$ cat src/rtl/pc_seq_ctrl_if.sv
// pc_seq_ctrl_if: pipeline <-> PC sequencing controller bundle.
//   Decode side (driven by master): irq_in, pc_kernel, instr_valid, mem_busy,
//     op_illegal, op_jr, op_jump, op_branch.
//   Control side (driven by slave): PCSrc[2:0], epc_we, cause[1:0], irq_ack, flush.
interface pc_seq_ctrl_if;
  logic       irq_in;
  logic       pc_kernel;
  logic       instr_valid;
  logic       mem_busy;
  logic       op_illegal;
  logic       op_jr;
  logic       op_jump;
  logic       op_branch;
  logic [2:0] PCSrc;
  logic       epc_we;
  logic [1:0] cause;
  logic       irq_ack;
  logic       flush;

  modport master (
    output irq_in, pc_kernel, instr_valid, mem_busy,
           op_illegal, op_jr, op_jump, op_branch,
    input  PCSrc, epc_we, cause, irq_ack, flush
  );

  modport slave (
    input  irq_in, pc_kernel, instr_valid, mem_busy,
           op_illegal, op_jr, op_jump, op_branch,
    output PCSrc, epc_we, cause, irq_ack, flush
  );
endinterface

$ cat src/rtl/pc_seq_ctrl.sv
// pc_seq_ctrl: next-PC select and trap sequencing.
//   clk, reset : single clock, synchronous active-high reset.
//   bus        : pc_seq_ctrl_if.slave -- decode class / mode / irq in,
//                PCSrc, epc_we, cause, irq_ack, flush out.
// A trap (illegal op or accepted interrupt) is decided combinationally in RUN
// and followed by exactly one TRAP cycle that holds the PC and flushes fetch.
// Interrupts are only taken in user mode, and not during a short shadow of
// SHADOW_LEN (0..3) retired instructions after a kernel-to-user transition.
module pc_seq_ctrl #(
  parameter int SHADOW_LEN = 2
) (
  input  logic clk,
  input  logic reset,
  pc_seq_ctrl_if.slave bus
);

  localparam logic [1:0] SH_INIT = 2'(SHADOW_LEN);

  localparam logic [2:0] PC_SEQ  = 3'b000;
  localparam logic [2:0] PC_BR   = 3'b001;
  localparam logic [2:0] PC_JMP  = 3'b010;
  localparam logic [2:0] PC_JR   = 3'b011;
  localparam logic [2:0] PC_IRQ  = 3'b100;
  localparam logic [2:0] PC_EXC  = 3'b101;
  localparam logic [2:0] PC_HOLD = 3'b111;

  localparam logic [1:0] CAUSE_IRQ = 2'b01;
  localparam logic [1:0] CAUSE_ILL = 2'b10;

  typedef enum logic {RUN, TRAP} state_t;

  state_t     state, state_nxt;
  logic [2:0] sync;        // [0],[1] synchronizer, [2] delayed copy for edge detect
  logic       irq_pend;
  logic       kpc_q;       // registered pc_kernel
  logic [1:0] shadow, shadow_eff, shadow_nxt;
  logic [1:0] cause_q, cause_nxt;
  logic       irq_edge, k_fall, retire, take_irq;
  logic [2:0] pc_src;
  logic       epc_we, irq_ack, flush;

  assign irq_edge = sync[1] & ~sync[2];
  assign k_fall   = kpc_q & ~bus.pc_kernel;

  // The instruction issued in the first user cycle already counts as the
  // first shadow instruction, so the reload is visible in the same cycle.
  assign shadow_eff = k_fall ? SH_INIT : shadow;
  assign shadow_nxt = (retire && shadow_eff != 2'd0) ? shadow_eff - 2'd1 : shadow_eff;

  always_comb begin
    state_nxt = state;
    pc_src    = PC_HOLD;
    epc_we    = 1'b0;
    irq_ack   = 1'b0;
    flush     = 1'b0;
    cause_nxt = cause_q;
    take_irq  = 1'b0;
    retire    = 1'b0;
    if (!reset) begin
      case (state)
        RUN: begin
          if (bus.instr_valid && !bus.mem_busy) begin
            if (bus.op_illegal) begin
              pc_src    = PC_EXC;
              epc_we    = 1'b1;
              cause_nxt = CAUSE_ILL;
              state_nxt = TRAP;
            end else if (irq_pend && !bus.pc_kernel && shadow_eff == 2'd0) begin
              pc_src    = PC_IRQ;
              epc_we    = 1'b1;
              irq_ack   = 1'b1;
              take_irq  = 1'b1;
              cause_nxt = CAUSE_IRQ;
              state_nxt = TRAP;
            end else begin
              retire = 1'b1;
              if (bus.op_jr)          pc_src = PC_JR;
              else if (bus.op_jump)   pc_src = PC_JMP;
              else if (bus.op_branch) pc_src = PC_BR;
              else                    pc_src = PC_SEQ;
            end
          end
        end
        TRAP: begin
          flush     = 1'b1;
          state_nxt = RUN;
        end
        default: state_nxt = RUN;
      endcase
    end
  end

  always_ff @(posedge clk) begin
    if (reset) begin
      state    <= RUN;
      sync     <= 3'b000;
      irq_pend <= 1'b0;
      kpc_q    <= 1'b1;
      shadow   <= 2'd0;
      cause_q  <= 2'b00;
    end else begin
      state   <= state_nxt;
      sync    <= {sync[1:0], bus.irq_in};
      kpc_q   <= bus.pc_kernel;
      shadow  <= shadow_nxt;
      cause_q <= cause_nxt;
      // An edge landing on the acceptance cycle re-arms the pending flag.
      if (take_irq)      irq_pend <= irq_edge;
      else if (irq_edge) irq_pend <= 1'b1;
    end
  end

  assign bus.PCSrc   = pc_src;
  assign bus.epc_we  = epc_we;
  assign bus.irq_ack = irq_ack;
  assign bus.flush   = flush;
  assign bus.cause   = cause_q;

endmodule

$ cat src/flat_wrapper.sv
// flat-port wrapper written by rule: the top's interface ports become plain ports
module pc_seq_ctrl_flat 
#(
  parameter int SHADOW_LEN = 2
)
  (clk, reset, bus_irq_in, bus_pc_kernel, bus_instr_valid, bus_mem_busy, bus_op_illegal, bus_op_jr, bus_op_jump, bus_op_branch, bus_PCSrc, bus_epc_we, bus_cause, bus_irq_ack, bus_flush);
  pc_seq_ctrl_if bus_i ();
  input  logic clk;
  input  logic reset;
  input wire logic [$bits(bus_i.irq_in)-1:0] bus_irq_in;
  input wire logic [$bits(bus_i.pc_kernel)-1:0] bus_pc_kernel;
  input wire logic [$bits(bus_i.instr_valid)-1:0] bus_instr_valid;
  input wire logic [$bits(bus_i.mem_busy)-1:0] bus_mem_busy;
  input wire logic [$bits(bus_i.op_illegal)-1:0] bus_op_illegal;
  input wire logic [$bits(bus_i.op_jr)-1:0] bus_op_jr;
  input wire logic [$bits(bus_i.op_jump)-1:0] bus_op_jump;
  input wire logic [$bits(bus_i.op_branch)-1:0] bus_op_branch;
  output wire logic [$bits(bus_i.PCSrc)-1:0] bus_PCSrc;
  output wire logic [$bits(bus_i.epc_we)-1:0] bus_epc_we;
  output wire logic [$bits(bus_i.cause)-1:0] bus_cause;
  output wire logic [$bits(bus_i.irq_ack)-1:0] bus_irq_ack;
  output wire logic [$bits(bus_i.flush)-1:0] bus_flush;
  assign bus_i.irq_in = bus_irq_in;
  assign bus_i.pc_kernel = bus_pc_kernel;
  assign bus_i.instr_valid = bus_instr_valid;
  assign bus_i.mem_busy = bus_mem_busy;
  assign bus_i.op_illegal = bus_op_illegal;
  assign bus_i.op_jr = bus_op_jr;
  assign bus_i.op_jump = bus_op_jump;
  assign bus_i.op_branch = bus_op_branch;
  assign bus_PCSrc = bus_i.PCSrc;
  assign bus_epc_we = bus_i.epc_we;
  assign bus_cause = bus_i.cause;
  assign bus_irq_ack = bus_i.irq_ack;
  assign bus_flush = bus_i.flush;
  pc_seq_ctrl #(.SHADOW_LEN(SHADOW_LEN)) u_core (.clk(clk), .reset(reset), .bus(bus_i));
endmodule
$ cat config.mk
export PLATFORM = ihp-sg13g2
export DESIGN_NAME = pc_seq_ctrl_flat
export DESIGN_NICKNAME = d
export VERILOG_FILES = /design/src/rtl/pc_seq_ctrl_if.sv /design/src/rtl/pc_seq_ctrl.sv /design/src/flat_wrapper.sv
export SDC_FILE = /design/constraint.sdc
export NUM_CORES = 1
export LEC_CHECK = 0
export CAP_MARGIN = 5
export CORE_AREA = 22 22 85 88
export CTS_CLUSTER_SIZE = 6
export DETAILED_ROUTE_END_ITERATION = 8
export DIE_AREA = 0 0 107 110
export DONT_BUFFER_PORTS = 1
export PLACE_DENSITY = 0.44
export SYNTH_ARGS = -nofsm -noshare
export SYNTH_HDL_FRONTEND = slang
export SYNTH_SLANG_ARGS = --single-unit
$ cat constraint.sdc
create_clock -name clk -period 0.8 [get_ports clk]
set_input_delay 0.16 -clock clk [delete_from_list [all_inputs] [get_ports clk]]
set_output_delay 0.16 -clock clk [all_outputs]
set_load 0.03 [all_outputs]
Yosys cells after proc, flatten, opt, wreduce, memory -nomap -nowiden. Index checks and enable logic that the tools add are counted.

Memories kept: 0. Output and inout port bits: 8. Flip-flop bits (word level): 10. Word-level logic and storage cells: 54. ROM bits: 0. RAM bits: 0. Bits in latches: 0.

Bitwise operators: 5. Shift operators: 0. Div/mod/pow operators: 0. $mul: 0. Equal/unequal tests: 0. Muxes and demuxes: 31. Add/subtract/negate cells: 1. Reductions and logical operators: 11. $lt $le $gt $ge: 0.

Operators by type and width (count): 2-to-1 mux 3 bit (7); 2-to-1 mux 1 bit (19); 2-to-1 mux 2 bit (4); nonzero test 2 bit (3); logical AND 1 bit (4); NOT 1 bit (3); AND reduction 3 bit (1); AND 1 bit (2); logical NOT 1 bit (2); logical NOT 2 bit (1); case mux 1 bit (2 select lines) (1); subtractor 2 x 1 -> 2 bit (second input constant) (1).

Logic depth before layout (Yosys ltp). Gate-level depths: netlist of run 1.

Word-level depth: 12. Mapped depth: 4.

Worst setup path after synthesis of run 1. No wires, ideal clock.

Kind: reg2out. Start point: reg u_core.shadow[1]. End point: out bus_epc_we. Setup slack: -180 ps. Arrival: 820 ps. Path buffers: 0. Stages on the path, launching flop included: 5. Cell sequence: dfrbpq_1 > nand2b_2 > nor4_2 > nor2_1 > nor3_1.

Word-level cells in the longest chain between the ends: 8.

Ends and longest elaborated chain: start, declared (RTL line pc_seq_ctrl.sv:36) `logic [1:0] shadow, shadow_eff, shadow_nxt;`; start signal, assigned (RTL line pc_seq_ctrl.sv:105) `shadow <= shadow_nxt;`; 2-to-1 mux 2 bit (RTL line pc_seq_ctrl.sv:47) `assign shadow_eff = k_fall ? SH_INIT : shadow;`; logical NOT 2 bit (RTL line pc_seq_ctrl.sv:68) `end else if (irq_pend && !bus.pc_kernel && shadow_eff == 2'd0) begin`; logical AND 1 bit (RTL line pc_seq_ctrl.sv:68); 2-to-1 mux 1 bit (RTL line pc_seq_ctrl.sv:68); 2-to-1 mux 1 bit (RTL line pc_seq_ctrl.sv:63) `if (bus.op_illegal) begin`; 2-to-1 mux 1 bit (RTL line pc_seq_ctrl.sv:62) `if (bus.instr_valid && !bus.mem_busy) begin`; 2-to-1 mux 1 bit (RTL line pc_seq_ctrl.sv:60) `case (state)`; 2-to-1 mux 1 bit (RTL line pc_seq_ctrl.sv:59) `if (!reset) begin`; end, declared (RTL line flat_wrapper.sv:19) `output wire logic [$bits(bus_i.epc_we)-1:0] bus_epc_we;`.

No other way between the ends.

Worst setup path after layout of run 1.
Start point: reg u_core.shadow[1]. End point: out bus_PCSrc[2].

Word-level cells in the longest chain between the ends: 8.

Ends and longest elaborated chain: 2-to-1 mux 2 bit (RTL line pc_seq_ctrl.sv:47); logical NOT 2 bit (RTL line pc_seq_ctrl.sv:68); logical AND 1 bit (RTL line pc_seq_ctrl.sv:68); 2-to-1 mux 3 bit (RTL line pc_seq_ctrl.sv:68); 2-to-1 mux 3 bit (RTL line pc_seq_ctrl.sv:63); 2-to-1 mux 3 bit (RTL line pc_seq_ctrl.sv:62); 2-to-1 mux 3 bit (RTL line pc_seq_ctrl.sv:60); 2-to-1 mux 3 bit (RTL line pc_seq_ctrl.sv:59); end, declared (RTL line flat_wrapper.sv:18) `output wire logic [$bits(bus_i.PCSrc)-1:0] bus_PCSrc;`.

No other way between the ends.

==> metrics.md, run 1 <==
| Metric | Value |
|---|---|
| Die ar. | 11770 sq um |
| RePlAce Congestion | 0.4650 |
| Metal3 GRT Util | 3.662% |
| Area delta synth->final | 32.02% |
| Fin nets | 98 |
| Final Slew Violations | 0 |
| CTS clk-pin slew, worst paths | 60 ps |
| Fin crit share | 134.0% |
| Port bufs | 0 |
| Register bit total from synthesis | 10 |
| Final WS setup | -272.3 ps |
| Hold Crit Class | input pin to register |
| Max clock buf depth | 2 |
| Crit. End Element | output pin |
| Unrepaired setup endpoints after global routing | yes |
| Metal2 Use GR | 6.658% |
| Crit path launch type | register |
| Post-Route WL | 1961 um |
| Die width | 107 um |
| HPWL after DPL | 1633 um |
| Area leader, netlist | dfrbpq_1 |
| Highest clock rate | 0.9326 GHz |
| Synth cell count leaders | dfrbpq_1 (10), nor2b_1 (6), nor2_1 (5) |
| Fill cells | 285 |
| CP peak stage delay | 190 ps |
| Synth top area cells | dfrbpq_1 (53%), nor2b_1 (5.9%), nor2_1 (4.0%) |
| Initial antenna violation count | 0 |
| Tap cells | 0 |
| Data required, critical path | 640 ps |
| Most common cell in the synthesized netlist | dfrbpq_1 |
| Height of the die | 110 um |
| Status | finished, violations left |
| Data arrival, critical path | 910 ps |
| Cell Pwr Density | 785.5 nW/um^2 |
| Tmin final | 1072 ps |
| Placed Cells incl. Taps | 81 |
| Worst-margin pin slew | 177.9 ps |
| Crit Path Category | register to output pin |
| Leak | 178.7 nW |
| Worst Path Max Fanout | 3 |
| Root Driver | buf_2 |
| GRT overflow | 0 |
| Max cap viols | 0 |
| Area occupied by multi-input gates | 417.3 sq um |
| Failing checks | setup timing |
| Vias in the first global route | 467 |
| Warning count from the yosys run | 1 |
| Initial DRC Count | 13 |
| CTS tree | built |
| Vias/cell | 4.930 |
| Post-route DRC | 0 |
| Max-fanout violation count | 0 |
| Metal4 Resource Use GR | 0% |
| Rel. slew slack | 92.91% |
| Sequential Area | 489.9 sq um |
| I/O pin cnt | 18 |
| Share of cells above drive strength 1 | 20.93% |
| Synth Instances | 56 |
| Ys flop type | dfrbpq_1 |
| Netlist cell types | 21 |
| Total number of vias | 424 |
| Mapped Area | 918.1 sq um |
| Ant diodes | 0 |
| VDD IR max | 1.949 mV |
| Worst skew pair latency | 160 ps |
| Worst-path cell chain | nand2b_2 > nor4_2 > buf_2 > nand2b_1 > buf_8 |
| Pin count of the biggest net entering global routing | 15 |
| Cts hold-fix bufs | 0 |
| CTS H-tree lvls | 1 |
| Busiest layer in global routing | Metal2 |
| Power, Total | 952.1 uW |
| Pre-CTS setup slack | -93.59 ps |
| Slowest CP cell | dfrbpq_1 |
| # clock sinks | 10 |
| Core ar. | 4041 sq um |
| First-pass GRT wire length | 3031 um |
| Setup Viol. Count Final | 11 |
| GRT Overall Usage | 2.498% |
| Post-Layout Cell Count | 86 |
| Drt pass-1 iters | 3 |
| TritonCTS Buffers | 3 |
| Final Hold Viols | 0 |
| Row count | 17 |
| Synth top area share | 53.36% |
| Routed len/inst | 22.80 um |
| Register area share after synthesis | 53.36% |
| Starting Density | 22.72% |
| Clock skew | 1.991 ps |
| Post-Syn Area per Cell | 16.39 sq um |
| Routed Antenna Nets | 0 |
==> metrics by stage <==
step	hold slack (ps)	instance area [sq um]	TNS [ps]	util, %
6_report	41.64	1212	-1606	30.00
5_1_grt	26.91	1212	-2496	30.00
4_1_cts	32.83	1199	-1684	29.68
3_5_place_dp	218.8	1138	-596.2	28.15
3_3_place_gp	218.6	1138	-444.1	28.15
2_1_floorplan	221.4	990.7	-139.4	-
==> flip-flops by register name, indices dropped and copies added, names as in the netlist <==
name and flops:
u_core.kpc_q 1, u_core.sync 3, u_core.irq_pend 1, u_core.shadow 2, u_core.bus.cause 2, u_core.state 1
==> path summary, 6_finish.rpt <==
path / start / to / slack [ps] / cells past startpoint
min: reset / u_core.sync[0] / 40 / 1
max reg2reg: u_core.state / u_core.irq_pend / -100 / 5
max: u_core.shadow[1] / bus_PCSrc[2] / -270 / 5
min reg2reg: u_core.sync[0] / u_core.sync[1] / 260 / 1
==> placed cells by master, fill, tap and decap left out <==
cell type and count:
nor2_2 2, buf_1 13, and3_2 1, nor3_2 2
nor2b_1 6, nor4_2 1, nor2_1 3, o21ai_1 4
nand3b_1 2, or2_1 1, inv_1 4, and2_2 1
dfrbpq_1 10, nand2b_2 1, buf_2 6, buf_4 1
a221oi_1 2, nand3_1 1, buf_8 2, or3_2 1
nand2_1 4, nor3_1 1, a21oi_1 3, tiehi 10
nor4_1 1, nand2b_1 3
==> area by class of cell <==
type                            instances  area share, %
Sequential cell                        10          40.42
Multi-Input combinational cell         40          34.43
Timing Repair Buffer                   19          15.12
Tie cell                               10          5.988
Clock buffer                            3          2.246
Inverter                                4          1.796
==> cells by family after synthesis <==
kind of cell           count (synthesis)  share of synthesized area (%)
AO/OA/AOI/OAI                          9                          10.08
buffers and inverters                  5                          3.162
flip-flops                            10                          53.36
other                                  1                         0.7905
AND/OR/NAND/NOR                       31                          32.61
==> report_power, final <==
group | switching, mW | internal, mW | total (mW)
logic | 0.0381 | 0.0375 | 0.0756
clock network | 0.105 | 0.0747 | 0.180
registers | 0.00621 | 0.690 | 0.696
==> layer usage <==
| layer | wire [um] | up-vias |
|---|---|---|
| Metal4 | 7 | 0 |
| Metal2 | 1168 | 174 |
| Metal3 | 784 | 2 |
| Metal1 | - | 248 |
| Metal5 | 0 | - |
==> timing repair <==
item                                    in CTS  in global routing
pin swaps                                    1                  5
gates resized for setup                      7                  3
setup buffers                                3                  1
endpoints found under the setup margin      12                 12
==> critical path: cells and delay by family, from the launching register on <==
family                 cells  cell delay [ps]
DFF                        1              190
and+or+nand+nor            3              350
buffers and inverters      2              220
No activity file was read; power rests on OpenSTA's default activity.
==> inputs of run 2 (changes only) <==
--- a/config.mk
+++ b/config.mk
@@ -7,6 +7,7 @@
 export LEC_CHECK = 0
 export CAP_MARGIN = 5
 export CORE_AREA = 22 22 85 88
+export CTS_BUF_LIST = sg13g2_buf_4 sg13g2_buf_8
 export CTS_CLUSTER_SIZE = 6
 export DETAILED_ROUTE_END_ITERATION = 8
 export DIE_AREA = 0 0 107 110
==> metrics.md, run 2 (synthesis results as in run 1) <==
| Metric | Value |
|---|---|
| Drt pass-1 iters | 4 (+1) |
| Power, Total | 1.025 mW (+7.6%) |
| GRT Overall Usage | 2.552% (+0.054 points) |
| Fin crit share | 135.0% (+0.93 points) |
| Post-route DRC | 0 (unchanged) |
| Hold wc startpoint | reset |
| Worst-margin pin slew | 182.1 ps (+4.208 ps) |
| Port bufs | 0 (unchanged) |
| Height of the die | 110 um (unchanged) |
| GRT overflow | 0 (unchanged) |
| CTS tree | built |
| Cell Pwr Density | 824.5 nW/um^2 (+5.0%) |
| CP peak stage delay | 180 ps (about the same) |
| Share of power burned in registers | 68.3% (-4.8 points) |
| CP Launch Point | u_core.shadow[1] |
| Final Slew Violations | 0 (unchanged) |
| Crit Path Category | register to output pin |
| Fin nets | 99 (+1.0%) |
| Failing checks | setup timing |
| Highest clock rate | 0.9261 GHz (-0.69%) |
| Root Driver | buf_4 |
| Core ar. | 4041 sq um (unchanged) |
| P_int | 869.1 uW (+8.3%) |
| Placed Cells incl. Taps | 81 (unchanged) |
| Tap cells | 0 (unchanged) |
| Tmin final | 1080 ps (+7.436 ps) |
| Worst skew pair latency | 170 ps (about the same) |
| Worst Path Max Fanout | 3 (unchanged) |
| Worst-path cell chain | nand2b_2 > nor4_2 > buf_2 > nand2b_1 > buf_8 |
| VDD IR max | 2.080 mV (+6.7%) |
| Post-Route WL | 1981 um (+1.0%) |
| CTS H-tree lvls | 1 (unchanged) |
| R2r setup slk | -80 ps (+20 ps) |
| Fill cells | 283 (-0.70%) |
| Clock Power Share | 24.3% (+5.4 points) |
| Die ar. | 11770 sq um (unchanged) |
| Max-fanout violation count | 0 (unchanged) |
| Net Switching | 155.5 uW (+3.9%) |
| Starting Density | 22.72% (unchanged) |
| Row count | 17 (unchanged) |
| Unrepaired setup endpoints after global routing | yes |
| Initial antenna violation count | 0 (unchanged) |
| Post-route setup TNS | -1629 ps (-22.82 ps) |
| Share of cells above drive strength 1 | 21.84% (+0.91 points) |
| Most frequent cells in the layout | buf_1 (13), dfrbpq_1 (10), tiehi (10) |
| Rel. slew slack | 92.74% (-0.17 points) |
| Final Hold Viols | 0 (unchanged) |
| First-pass GRT wire length | 3081 um (+1.6%) |
| Top reg by flops | u_core.sync |
| Largest register FFs | 3 (unchanged) |
| I/O pin cnt | 18 (unchanged) |
| Util after Layout | 30.76% (+0.76 points) |
| HPWL after DPL | 1633 um (unchanged) |
| Max cap viols | 0 (unchanged) |
| Vias/cell | 4.931 (about the same) |
| CTS clk-pin slew, worst paths | 40 ps (-20 ps) |
| Post-Layout Cell Count | 87 (+1.2%) |
| Ant diodes | 0 (unchanged) |
| Vias in the first global route | 479 (+2.6%) |
| Total number of vias | 429 (+1.2%) |
| Reg2reg start | u_core.state |
| Final WS setup | -279.7 ps (-7.436 ps) |
| Data required, critical path | 640 ps (about the same) |
| # clock sinks | 10 (unchanged) |
| Max clock buf depth | 2 (unchanged) |
| Area delta synth->final | 35.38% |
| RePlAce Congestion | 0.4650 (unchanged) |
| Status | finished, violations left |
| Die width | 107 um (unchanged) |
| Leak | 177.1 nW (-0.90%) |
| Data arrival, critical path | 920 ps (about the same) |
| Clock skew | 0.3733 ps (-1.618 ps) |
| Crit. End Element | output pin |
| Pin count of the biggest net entering global routing | 15 (unchanged) |
| Worst path bufs/invs | 2 (unchanged) |
| Routed Antenna Nets | 0 (unchanged) |
| Hold Crit Class | input pin to register |
| Routed len/inst | 22.77 um (-0.14%) |
| Largest delay share family, worst path | simple AND/OR/NAND/NOR gates |
| Switching share of power | 15.18% (-0.54 points) |
| TritonCTS Buffers | 3 (unchanged) |
| Initial DRC Count | 20 (+7) |
| Crit path launch type | register |
| Slowest CP cell | dfrbpq_1 |
| Setup Viol. Count Final | 12 (+1) |
| Hold WS | 39.59 ps (-2.053 ps) |
| Most common cell after layout, fill and taps aside | buf_1 |
| Combinational share of power | 7.5% (-0.4 points) |
run 2: cell types whose count changed in the layout (fill, tap and decap cells not counted), sizes merged:
cell,before,now
buf,22,23
run 2: per-stage QoR:
step	instance area, sq um	setup slack, ps
final	1243	-279.7
after CTS	1216	-264.9
after floorplan	990.7	-69.10
after detailed placement	1138	-93.59
after global placement	1138	-64.67
after global routing	1243	-346.6
run 2: worst register-to-register path: stages, from the launching register on:
cell,delay (ps)
dfrbpq_1,200
nor4_1,170
nand3b_1,110
buf_4,100
a221oi_1,150
run 2: cell type report:
class                      count  area (sq um)  share of cell area, %
clock buffer                   3         43.55                  3.504
inverter                       4         21.77                  1.752
multi-input combinational     40         417.3                  33.58
sequential                    10         489.9                  39.42
tie                           10         72.58                  5.839
timing repair buffer          20         197.8                  15.91
run 2: path summary, 6_finish.rpt:
path / to / cells past startpoint
setup / recovery: bus_PCSrc[2] / 5
setup reg to reg: u_core.bus.cause[0] / 4
hold reg to reg: u_core.sync[1] / 1
hold / removal: u_core.sync[0] / 1
run 2: power by group through the flow:
stage	Sequential [mW]	Combinational, mW	Clock [mW]
2_1_floorplan	0.708	0.0496	0
3_3_place_gp	0.707	0.0705	0
3_5_place_dp	0.708	0.0717	0
4_1_cts	0.699	0.0747	0.262
5_1_grt	0.700	0.0864	0.281
6_report	0.700	0.0764	0.249
run 2: what timing repair did:
item                                    4_1_cts  5_1_grt
pin swaps                                     2        4
setup buffers                                 3        2
hold buffers                                  0        0
endpoints found under the setup margin       12       12
gates resized for setup                       6        4
run 2: per-layer routing:
layer,wire [um],part of all wire [%],GRT usage (%),vias to the layer above
Metal5,0,0,0,-
Metal2,1177,59,6.822,175
Metal1,-,-,-,252
Metal3,796,40,3.726,2
Metal4,7,0.35,0,0
